--- config.mk ---
export PLATFORM = ihp-sg13g2
export DESIGN_NAME = mips_cpu_bus_master
export DESIGN_NICKNAME = d
export VERILOG_FILES = /design/src/rtl/mips_cpu_bus_pkg.sv /design/src/rtl/mips_cpu_bus_lane.sv /design/src/rtl/mips_cpu_bus_master.sv
export SDC_FILE = /design/constraint.sdc
export NUM_CORES = 1
export LEC_CHECK = 0
export BUFFER_PORTS_ARGS = -buffer_cell sg13g2_buf_2
export CAP_MARGIN = 20
export CORE_UTILIZATION = 56
export DETAILED_ROUTE_END_ITERATION = 8
export HOLD_SLACK_MARGIN = 0.12
export PLACE_DENSITY_LB_ADDON = 0.3
export SLEW_MARGIN = 20
export SYNTH_ARGS = -nofsm -noshare
export SYNTH_HDL_FRONTEND = slang
export SYNTH_SLANG_ARGS = --single-unit
--- constraint.sdc ---
create_clock -name clk -period 1.5 [get_ports clk]
set_input_delay 0 -clock clk [delete_from_list [all_inputs] [get_ports clk]]
set_output_delay 0 -clock clk [all_outputs]
set_load 0.05 [all_outputs]
--- src/rtl/mips_cpu_bus_pkg.sv ---
// Shared types for the MIPS CPU bus master: access size, FSM states, lane masks.
// Ports: none (package).
// decode_size() folds the 2-bit CPU size code onto size_t (code 3 behaves as a word).
package mips_cpu_bus_pkg;

  typedef enum logic [1:0] {
    BYTE = 2'd0,
    HALF = 2'd1,
    WORD = 2'd2
  } size_t;

  typedef enum logic [1:0] {
    IDLE   = 2'd0,
    REQ    = 2'd1,
    RDWAIT = 2'd2,
    RESP   = 2'd3
  } state_t;

  // Lane masks for an access at byte offset 0; shifted left by the offset.
  localparam logic [3:0] BE_BYTE = 4'b0001;
  localparam logic [3:0] BE_HALF = 4'b0011;
  localparam logic [3:0] BE_WORD = 4'b1111;

  function automatic size_t decode_size(input logic [1:0] code);
    case (code)
      2'd0:    return BYTE;
      2'd1:    return HALF;
      default: return WORD;
    endcase
  endfunction

endpackage

--- src/rtl/mips_cpu_bus_lane.sv ---
// Byte-lane helper for the bus master: byteenable, store steering, load extraction.
// Ports: size/sign_ext/offset describe the access; wdata/rdata in; byteenable/wlane/rext out.
// Purely combinational; the caller must pass an offset already aligned to the size.
module mips_cpu_bus_lane
  import mips_cpu_bus_pkg::*;
(
  input  size_t       size,
  input  logic        sign_ext,
  input  logic [1:0]  offset,
  input  logic [31:0] wdata,
  input  logic [31:0] rdata,
  output logic [3:0]  byteenable,
  output logic [31:0] wlane,
  output logic [31:0] rext
);

  logic [4:0]  shamt;
  logic [31:0] rshift;

  assign shamt  = {offset, 3'b000};
  assign rshift = rdata >> shamt;

  always_comb begin
    byteenable = '0;
    wlane      = '0;
    rext       = '0;
    case (size)
      BYTE: begin
        byteenable = BE_BYTE << offset;
        wlane      = {24'b0, wdata[7:0]} << shamt;
        rext       = {{24{sign_ext & rshift[7]}}, rshift[7:0]};
      end
      HALF: begin
        byteenable = BE_HALF << offset;
        wlane      = {16'b0, wdata[15:0]} << shamt;
        rext       = {{16{sign_ext & rshift[15]}}, rshift[15:0]};
      end
      default: begin
        byteenable = BE_WORD;
        wlane      = wdata;
        rext       = rdata;
      end
    endcase
  end

endmodule

--- src/rtl/mips_cpu_bus_master.sv ---
// Avalon-MM style initiator: one CPU byte/half/word load or store at a time onto a
// word-addressed bus, with waitrequest stalls and fixed one-cycle read latency.
// Ports: clk/reset_n; CPU side req_* / resp_*; bus side address, read, write,
// waitrequest, writedata, byteenable, readdata.
// Optional: define MIPS_CPU_MISALIGN_TRAP_EN to reject misaligned half/word accesses
// with resp_err instead of silently aligning them.
module mips_cpu_bus_master
  import mips_cpu_bus_pkg::*;
#(
  parameter int ADDR_W = 32
) (
  input  logic              clk,
  input  logic              reset_n,
  input  logic              req_valid,
  output logic              req_ready,
  input  logic              req_write,
  input  logic [1:0]        req_size,
  input  logic              req_signed,
  input  logic [ADDR_W-1:0] req_addr,
  input  logic [31:0]       req_wdata,
  output logic              resp_valid,
  output logic [31:0]       resp_rdata,
  output logic              resp_err,
  output logic [31:0]       address,
  output logic              read,
  output logic              write,
  input  logic              waitrequest,
  output logic [31:0]       writedata,
  output logic [3:0]        byteenable,
  input  logic [31:0]       readdata
);

  state_t      state;
  size_t       req_sz;
  logic [1:0]  req_off;

  // Fields held for the load-extraction side while the bus cycle runs.
  size_t       lat_size;
  logic        lat_signed;
  logic        lat_write;
  logic [1:0]  lat_off;

  logic [3:0]  req_be;
  logic [31:0] req_wlane;
  logic [31:0] rd_rext;

  logic [31:0] unused_req_rext;
  logic [3:0]  unused_rd_be;
  logic [31:0] unused_rd_wlane;

  assign req_sz = decode_size(req_size);

  // Offending low bits are dropped so a misaligned access proceeds aligned.
  always_comb begin
    req_off = req_addr[1:0];
    case (req_sz)
      HALF:    req_off = {req_addr[1], 1'b0};
      WORD:    req_off = 2'b00;
      default: req_off = req_addr[1:0];
    endcase
  end

  mips_cpu_bus_lane u_lane_req (
    .size       (req_sz),
    .sign_ext   (1'b0),
    .offset     (req_off),
    .wdata      (req_wdata),
    .rdata      (32'd0),
    .byteenable (req_be),
    .wlane      (req_wlane),
    .rext       (unused_req_rext)
  );

  mips_cpu_bus_lane u_lane_rd (
    .size       (lat_size),
    .sign_ext   (lat_signed),
    .offset     (lat_off),
    .wdata      (writedata),
    .rdata      (readdata),
    .byteenable (unused_rd_be),
    .wlane      (unused_rd_wlane),
    .rext       (rd_rext)
  );

`ifdef MIPS_CPU_MISALIGN_TRAP_EN
  logic misaligned;
  logic resp_err_q;

  assign misaligned = ((req_sz == HALF) && req_addr[0]) ||
                      ((req_sz == WORD) && (req_addr[1:0] != 2'b00));
  assign resp_err   = resp_err_q;
`else
  assign resp_err = 1'b0;
`endif

  always_ff @(posedge clk) begin
    if (!reset_n) begin
      state      <= IDLE;
      req_ready  <= 1'b1;
      read       <= 1'b0;
      write      <= 1'b0;
      address    <= '0;
      writedata  <= '0;
      byteenable <= '0;
      resp_valid <= 1'b0;
      resp_rdata <= '0;
      lat_size   <= BYTE;
      lat_signed <= 1'b0;
      lat_write  <= 1'b0;
      lat_off    <= 2'b00;
`ifdef MIPS_CPU_MISALIGN_TRAP_EN
      resp_err_q <= 1'b0;
`endif
    end else begin
      resp_valid <= 1'b0;
      case (state)
        IDLE: begin
          if (req_valid) begin
            req_ready  <= 1'b0;
            lat_size   <= req_sz;
            lat_signed <= req_signed;
            lat_write  <= req_write;
            lat_off    <= req_off;
`ifdef MIPS_CPU_MISALIGN_TRAP_EN
            if (misaligned) begin
              // No bus cycle: answer straight away with an error and zero data.
              state      <= RESP;
              resp_valid <= 1'b1;
              resp_err_q <= 1'b1;
              resp_rdata <= '0;
            end else
`endif
            begin
              state      <= REQ;
              read       <= !req_write;
              write      <= req_write;
              address    <= 32'(req_addr & ~ADDR_W'(3));
              byteenable <= req_be;
              writedata  <= req_wlane;
            end
          end
        end
        REQ: begin
          if (!waitrequest) begin
            read  <= 1'b0;
            write <= 1'b0;
            if (lat_write) begin
              state      <= RESP;
              resp_valid <= 1'b1;
            end else begin
              state <= RDWAIT;
            end
          end
        end
        RDWAIT: begin
          // readdata is valid exactly one cycle after the read was accepted.
          // resp_rdata only changes when a load completes, so stores leave it as is.
          resp_rdata <= rd_rext;
          resp_valid <= 1'b1;
          state      <= RESP;
        end
        default: begin
          state     <= IDLE;
          req_ready <= 1'b1;
`ifdef MIPS_CPU_MISALIGN_TRAP_EN
          resp_err_q <= 1'b0;
`endif
        end
      endcase
    end
  end

endmodule

==> impl_metrics.tcl, run 1 <==
set metrics [dict create \
    timing.fmax_mhz 684 \
    ys_ff_latch 110 \
    row_count 35 \
    drc 0 \
    period_needed_ns 1.46 \
    synth_top_area_share_pct 51.6 \
    grt_usage_pct 14.0 \
    clkLatencyLatePin_ns 0.34 \
    htreeDepth 4 \
    globalRouteOverflowTotal 0 \
    tap_cells 0 \
    crit_path_end_kind "register" \
    maxCapViolations 0 \
    core_um2 18000 \
    die_y_um 172 \
    drive_gt1_share_pct 22.0 \
    ant_nets 0 \
    synth_ff_type "dfrbpq_1" \
    gp_congestion 0.543 \
    grt_max_degree 17 \
    antenna_found_initial 0 \
    yosysUniqueCellTypes 30 \
    die_width_um 172 \
    timing.final.crit_share_pct 97.5 \
    path_clk_slew_ns 0.04 \
    final_util_pct 84.4 \
    antenna_cells 0 \
    clk_path_buf_depth 2 \
    syn_area_um2 10500 \
    grt_pass1_wl_um 46700 \
    crit_slowest_cell "dlygate4sd3_1" \
    critPathMaxStageDelay_ns 0.41 \
    cellPowerDensity_nw_per_um2 466 \
    dpl.hpwl_um 21000 \
    rr_worst_depth 7 \
    drtPass1Iterations 5 \
    hp-class "input pin to register" \
    violations "max-fanout violations" \
    io_buffer_count 205 \
    crit_fanout 6 \
    drv_fanout 1 \
    cts_tree "built" \
    finalSetupViolCount 0 \
    initial_utilization_pct 57.9 \
    cts_root_buf "buf_4" \
    arrival_ns 1.67 \
    avgSynthCellArea_um2 16.6 \
    wl_metal2_um 16600 \
    reg2reg_from "state[0]" \
    rrSetupSlack_ns 0.04 \
    start_kind "register" \
    detail_route.wl_per_cell_um 28.6 \
    relSlewSlack_pct 84.1 \
    fin_hold_ws_ns 0.216 \
    mostFrequentLayoutCells "buf_2 (208), a21oi_1 (130), dlygate4sd3_1 (115)" \
    cts_buffers 17 \
    worstSetupPathType "register to register" \
    synth_largest_area_cell "dfrbpq_1" \
    syn2layout_area_growth_pct 45.7 \
    final_common_cell "buf_2" \
    wl_um 31300 \
    cp_cell_sequence "or2_1 -> nor2_2 -> buf_2 -> buf_1 -> nand4_1 -> dlygate4sd3_1 -> a21oi_1" \
    tightest_slew_ns 0.398 \
    ys_seq_area_share_pct 51.6 \
    p_leak_nw 312 \
    hp-start "req_addr[19]" \
    grt_pass1_vias 6398 \
    synth.area.top_cells "dfrbpq_1 (52%), a21oi_1 (11%), nand2_1 (6.7%)" \
    rr_endpoint "writedata[20]" \
    finalMaxSlewViolations 0 \
    routed-wl-metal3_um 11600 \
    skew_ns 0.00811 \
    wl_metal4_um 3090 \
    finish.net_count 1200 \
    hold_violations 0 \
    io_pins 209 \
    vias 6685 \
    yosys_warnings 1 \
    drt_iter0_drc 634 \
    drt-vias-per-instance 6.10 \
    min_to "address[19]" \
    ir_drop_mv 9.26 \
    hold_depth 4 \
    synthCells 631 \
    status "complete, but fails checks" \
    crit_required_ns 1.71 \
    nFillCells 620 \
    cts.sinks 110 \
    dieArea_um2 29500 \
]
## layout make-up
class | instances | area, µm² | share of cell area (%)
Sequential cell | 110 | 5390 | 35.4
Timing Repair Buffer | 404 | 4370 | 28.7
Multi-Input combinational cell | 443 | 4210 | 27.6
Tie cell | 113 | 820 | 5.39
Clock buffer | 17 | 392 | 2.57
Inverter | 7 | 38.1 | 0.250
Clock inverter | 2 | 10.9 | 0.0715
## critical path: cells and delay by family, from the launching register on
kind	cells	cell delay, ns
buffers and inverters	3	0.65
DFF	1	0.23
AOI/OAI and AO/OA	1	0.06
and+or+nand+nor	3	0.40
## what timing repair did
action	4_1_cts	5_1_grt
hold endpoints to repair	109	0
hold buffers	115	0
setup endpoints to repair	0	6
setup buffers	0	3
gates resized for setup	0	3
## sequential cells by signal (all words and copies together), names as in the netlist, 2 cells and up
register    flops
resp_rdata     32
writedata      32
address        30
byteenable      4
lat_off         2
lat_size        2
state           2
## how the worst max path moves through the flow
stage | from | end | slack (ns) | cells after the start
2_1_floorplan | lat_off[1] | resp_rdata[17] | 0.51 | 7
3_3_place_gp | state[1] | resp_rdata[16] | 0.34 | 4
3_5_place_dp | state[1] | address[23] | 0.25 | 6
4_1_cts | state[1] | writedata[18] | 0.02 | 6
5_1_grt | state[0] | writedata[17] | -0.02 | 7
6_report | state[0] | writedata[20] | 0.04 | 7
## where the power goes
part / internal [W] / switching [W] / total, W
clock network: 0.000809 / 0.000719 / 0.00153
logic: 0.000502 / 0.000794 / 0.00130
registers: 0.00420 / 0.0000766 / 0.00428
total: 0.00551 / 0.00159 / 0.00710
## synthesized netlist by cell type, drive strengths merged, types with 8 or more instances
cell type,n
nand2b,14
a22oi,24
mux2,9
or2,11
buf,69
nand2,97
and4,8
nor2b,9
o21ai,72
nand4,16
nand3b,11
a221oi,8
a21oi,140
nor2,12
dfrbpq,110
## through the flow
stage	setup slack [ns]	power (W)	setup TNS (ns)	std cells	cell area (µm²)
2_1_floorplan	0.513	0.00503	0	742	11300
3_3_place_gp	0.339	0.00533	0	959	12900
3_5_place_dp	0.249	0.00536	0	959	12900
4_1_cts	0.0235	0.00706	0	1093	15200
5_1_grt	-0.0215	0.00731	-0.0356	1096	15200
6_report	0.0370	0.00710	0	1096	15200
## routing by layer
layer | track usage, % | up-vias | part of all wire [%]
Metal1 | - | 3125 | -
Metal2 | 38.4 | 3092 | 53
Metal3 | 18.0 | 462 | 37
Metal4 | 2.11 | 6 | 9.9
Metal5 | 0 | - | 0.13
## cells by family after synthesis
logic type | Yosys count | synth area share, %
flops | 110 | 51.6
simple gates | 187 | 15.6
buf+inv | 76 | 8.02
compound gates | 246 | 22.8
other cells | 2 | 0.139
mux | 10 | 1.93
(Power assumes the default switching activity.)
==> run 2: changes to the inputs <==
Settings changed: PLACE_DENSITY_LB_ADDON 0.3 to 0.2.
==> impl_metrics.tcl, run 2 (synthesis results as in run 1) <==
set metrics [dict create \
    drt-vias-per-instance 6.05 \
    rrSetupSlack_ns 0.06 \
    wl_metal4_um 2890 \
    die_width_um 172 \
    gp_congestion 0.580 \
    initial_utilization_pct 57.9 \
    p_leak_nw 300 \
    tightest_slew_ns 0.334 \
    finalMaxSlewViolations 0 \
    fin_ws_ns 0.0563 \
    finalSetupViolCount 0 \
    core_um2 18000 \
    syn2layout_area_growth_pct 47.0 \
    hp-class "input pin to register" \
    vias 6663 \
    dpl.hpwl_um 21200 \
    antenna_cells 0 \
    grt_pass1_wl_um 46100 \
    drt_iter0_drc 614 \
    mostFrequentLayoutCells "buf_2 (217), a21oi_1 (129), dlygate4sd3_1 (123)" \
    skew_ns 0.00936 \
    violations "max-fanout violations" \
    drive_gt1_share_pct 23.0 \
    dieArea_um2 29500 \
    cellPowerDensity_nw_per_um2 462 \
    hp-start "req_addr[12]" \
    detail_route.wl_per_cell_um 27.9 \
    cts.sinks 110 \
    io_pins 209 \
    worstSetupPathType "register to register" \
    finish.net_count 1205 \
    tap_cells 0 \
    crit_path_end_kind "register" \
    io_buffer_count 205 \
    grt_max_degree 17 \
    grt_pass1_vias 6316 \
    status "complete, but fails checks" \
    cts_tree "built" \
    row_count 35 \
    htreeDepth 4 \
    period_needed_ns 1.44 \
    start_kind "register" \
    crit_fanout 7 \
    hold_depth 4 \
    grt_usage_pct 13.9 \
    cts_buffers 17 \
    maxCapViolations 0 \
    dp_slack_ns 0.305 \
    rr_worst_depth 6 \
    ir_drop_mv 9.72 \
    hold_violations 0 \
    ant_nets 0 \
    crit_required_ns 1.70 \
    wl_metal2_um 16300 \
    die_y_um 172 \
    drc 0 \
    clkLatencyLatePin_ns 0.34 \
    timing.fmax_mhz 693 \
    min_to "address[12]" \
    cts_root_buf "buf_4" \
    reg2reg_from "lat_off[1]" \
    antenna_found_initial 0 \
    reg_top3 "resp_rdata: 32 flops, writedata: 32 flops, address: 30 flops" \
    clk_path_buf_depth 2 \
    rr_endpoint "resp_rdata[14]" \
    drv_fanout 1 \
    fin_area_um2 15400 \
    timing.final.crit_share_pct 96.2 \
    globalRouteOverflowTotal 0 \
    drtPass1Iterations 5 \
    arrival_ns 1.65 \
    wl_um 30800 \
    relSlewSlack_pct 86.7 \
    path_clk_slew_ns 0.04 \
    final_common_cell "buf_2" \
    routed-wl-metal3_um 11600 \
    place_area_um2 12900 \
]
-- run 2: cell count changes in the layout (fill, tap and decap cells not counted), sizes merged --
cell	before	now
buf	306	303
dlygate4sd3	115	123
-- run 2: final cells by class --
| cell class | count | area (µm²) |
|---|---|---|
| flip-flops and latches | 110 | 5390 |
| repair buffers | 409 | 4490 |
| multi-input cells | 443 | 4220 |
| fillers | 632 | 2680 |
| tie cells | 113 | 820 |
| clock buffers | 17 | 392 |
| inverters | 7 | 38.1 |
| clock inverters | 2 | 10.9 |
-- run 2: worst max-delay path by stage --
stage | slack, ns | cells past startpoint | endpoint | start
final | 0.06 | 6 | resp_rdata[14] | lat_off[1]
after detailed placement | 0.31 | 6 | resp_rdata[27] | lat_off[1]
after global routing | -0.005 | 7 | resp_rdata[10] | lat_off[0]
after global placement | 0.37 | 6 | address[27] | state[1]
after CTS | 0.03 | 7 | resp_rdata[10] | lat_off[0]
after floorplan | 0.51 | 7 | resp_rdata[17] | lat_off[1]
-- run 2: where the power goes --
| part | internal (W) | switching, W |
|---|---|---|
| clock network | 0.000810 | 0.000710 |
| logic | 0.000513 | 0.000788 |
| registers | 0.00420 | 0.0000755 |
| total | 0.00552 | 0.00157 |
-- run 2: repair_timing --
| action | CTS | global route |
|---|---|---|
| endpoints found under the setup margin | 0 | 14 |
| setup buffers | 0 | 2 |
| hold buffers | 123 | 0 |
| gates resized for setup | 0 | 15 |
| hold endpoints to repair | 109 | 0 |
-- run 2: per-layer routing --
metal / vias to the layer above / global-route usage [%] / part of all wire, %
Metal1: 3137 / - / -
Metal2: 3085 / 38.4 / 53
Metal3: 435 / 18.1 / 38
Metal4: 6 / 1.37 / 9.4
Metal5: - / 0 / 0.11
-- run 2: per-stage QoR --
step / instances / TNS, ns / total power (W) / hold WS, ns / utilization [%]
after global routing: 1101 / -0.00577 / 0.00731 / 0.184 / 85.2
after global placement: 957 / 0 / 0.00532 / 0.170 / 71.5
final: 1101 / 0 / 0.00710 / 0.206 / 85.2
after detailed placement: 957 / 0 / 0.00536 / 0.174 / 71.5
after CTS: 1099 / 0 / 0.00707 / 0.181 / 84.9
after floorplan: 742 / 0 / 0.00503 / 0.106 / -
-- run 2: critical path: stages, from the launching register on --
cell and delay [ns]:
dfrbpq_1 0.21, buf_2 0.13, nor2b_1 0.14, and2_2 0.19
a221oi_1 0.11, dlygate4sd3_1 0.43, a21oi_1 0.11
==> run 3: changes to the inputs <==
==> constraint.sdc (replaced) <==
create_clock -name clk -period 1.5 [get_ports clk]
set_input_delay 0.075 -clock clk [delete_from_list [all_inputs] [get_ports clk]]
set_output_delay 0.075 -clock clk [all_outputs]
set_load 0.05 [all_outputs]
==> impl_metrics.tcl, run 3 (synthesis results as in run 1) <==
set metrics [dict create \
    relSlewSlack_pct 87.6 \
    initial_utilization_pct 57.9 \
    finalSetupViolCount 0 \
    hold_violations 0 \
    wl_metal4_um 2790 \
    finish.net_count 1198 \
    maxCapViolations 0 \
    crit_path_end_kind "register" \
    final_common_cell "buf_2" \
    arrival_ns 1.65 \
    status "complete, but fails checks" \
    period_needed_ns 1.44 \
    skew_ns 0.00669 \
    cp_cell_sequence "dlygate4sd3_1 -> buf_2 -> nor2b_1 -> buf_1 -> nand4_1 -> dlygate4sd3_1 -> a21oi_1" \
    path_clk_slew_ns 0.04 \
    final_cells 1094 \
    wl_metal2_um 15500 \
    routed-wl-metal3_um 11400 \
    globalRouteOverflowTotal 0 \
    reg_top3 "resp_rdata: 32 flops, writedata: 32 flops, address: 30 flops" \
    antenna_cells 0 \
    drt_iter0_drc 552 \
    worst-path-buf-inv 4 \
    tightest_slew_ns 0.311 \
    dp_slack_ns 0.285 \
    cts_root_buf "buf_4" \
    syn2layout_area_growth_pct 46.0 \
    rr_endpoint "resp_rdata[10]" \
    worstSetupPathType "input pin to register" \
    detail_route.wl_per_cell_um 27.1 \
    finalMaxSlewViolations 0 \
    drv_fanout 1 \
    dpl.hpwl_um 21000 \
    cellPowerDensity_nw_per_um2 464 \
    die_width_um 172 \
    io_pins 209 \
    ant_nets 0 \
    critPathMaxStageDelay_ns 0.44 \
    path_common_cell "dlygate4sd3_1" \
    mostFrequentLayoutCells "buf_2 (218), a21oi_1 (130), dlygate4sd3_1 (119)" \
    start_kind "input pin" \
    hp-start "req_addr[16]" \
    core_um2 18000 \
    cts.sinks 110 \
    grt_usage_pct 13.3 \
    crit_fanout 8 \
    dieArea_um2 29500 \
    rrSetupSlack_ns 0.07 \
    cts_setup_buffers 0 \
    final_util_pct 84.6 \
    grt_max_degree 17 \
    critPathLaunch "req_addr[1]" \
    htreeDepth 4 \
    grt_pass1_wl_um 44400 \
    drc 0 \
    cp.depth 7 \
    drt-vias-per-instance 5.95 \
    fin_hold_ws_ns 0.287 \
    hold_depth 4 \
    fin_setup_tns_ns 0 \
    post-place-cells 956 \
    row_count 35 \
    rr_worst_depth 7 \
    grt_pass1_vias 6321 \
    min_to "address[16]" \
    die_y_um 172 \
    clkLatencyLatePin_ns 0.34 \
    crit_family "buffers and inverters" \
    hp-class "input pin to register" \
    io_buffer_count 205 \
    tap_cells 0 \
    ir_drop_mv 11.9 \
    timing.final.crit_share_pct 96.0 \
    drive_gt1_share_pct 22.9 \
    reg2reg_from "lat_off[0]" \
    violations "max-fanout violations" \
    wl_um 29600 \
    fin_ws_ns 0.0597 \
    crit_required_ns 1.71 \
    gp_congestion 0.578 \
    drtPass1Iterations 5 \
    rsz0062_at_grt "false" \
    crit_slowest_cell "dlygate4sd3_1" \
    cts_buffers 17 \
    clk_path_buf_depth 2 \
    timing.fmax_mhz 694 \
    vias 6510 \
    antenna_found_initial 0 \
    cts_tree "built" \
    p_leak_nw 305 \
]
==> run 3: changes by cell type in the layout (fill, tap and decap cells not counted), sizes merged <==
cell,previous run,this run
buf,303,300
dlygate4sd3,123,119
==> run 3: how the worst max path moves through the flow <==
| stage | slack [ns] | endpoint |
|---|---|---|
| finish | 0.06 | writedata[23] |
| global route | 0.0009 | writedata[23] |
| CTS | 0.02 | resp_rdata[9] |
| detailed placement | 0.29 | resp_rdata[27] |
| global placement | 0.37 | writedata[27] |
| floorplan | 0.51 | resp_rdata[17] |
==> run 3: layout make-up <==
| type | instances | area [µm²] |
|---|---|---|
| Clock buffer | 17 | 392 |
| Clock inverter | 2 | 10.9 |
| Fill cell | 640 | 2780 |
| Inverter | 7 | 38.1 |
| Multi-Input combinational cell | 443 | 4210 |
| Sequential cell | 110 | 5390 |
| Tie cell | 113 | 820 |
| Timing Repair Buffer | 402 | 4390 |
==> run 3: through the flow <==
step,instance area [µm²],power [W]
after CTS,15200,0.00706
after floorplan,11300,0.00503
final,15300,0.00708
after detailed placement,12900,0.00535
after global placement,12900,0.00532
after global routing,15300,0.00730
==> run 3: worst register-to-register path, stage by stage (launching register included) <==
cell and delay, ns:
dfrbpq_1 0.24, buf_2 0.15, buf_2 0.14, nand3b_1 0.10
a21oi_1 0.10, a221oi_1 0.06, dlygate4sd3_1 0.41, a21oi_1 0.10
==> run 3: power breakdown <==
group | internal (W) | switching, W
clock network | 0.000810 | 0.000716
logic | 0.000504 | 0.000779
registers | 0.00420 | 0.0000739
==> run 3: layer usage <==
layer   track usage (%)  vias up  part of all wire (%)
Metal5                0        -                 0.024
Metal4             1.65        8                   9.4
Metal3             17.8      415                    38
Metal2             36.1     2960                    52
Metal1                -     3127                     -
==> run 3: what timing repair did <==
action	4_1_cts	5_1_grt
hold buffers	119	0
hold endpoints to repair	104	0
setup endpoints to repair	0	11
resized for setup	0	10
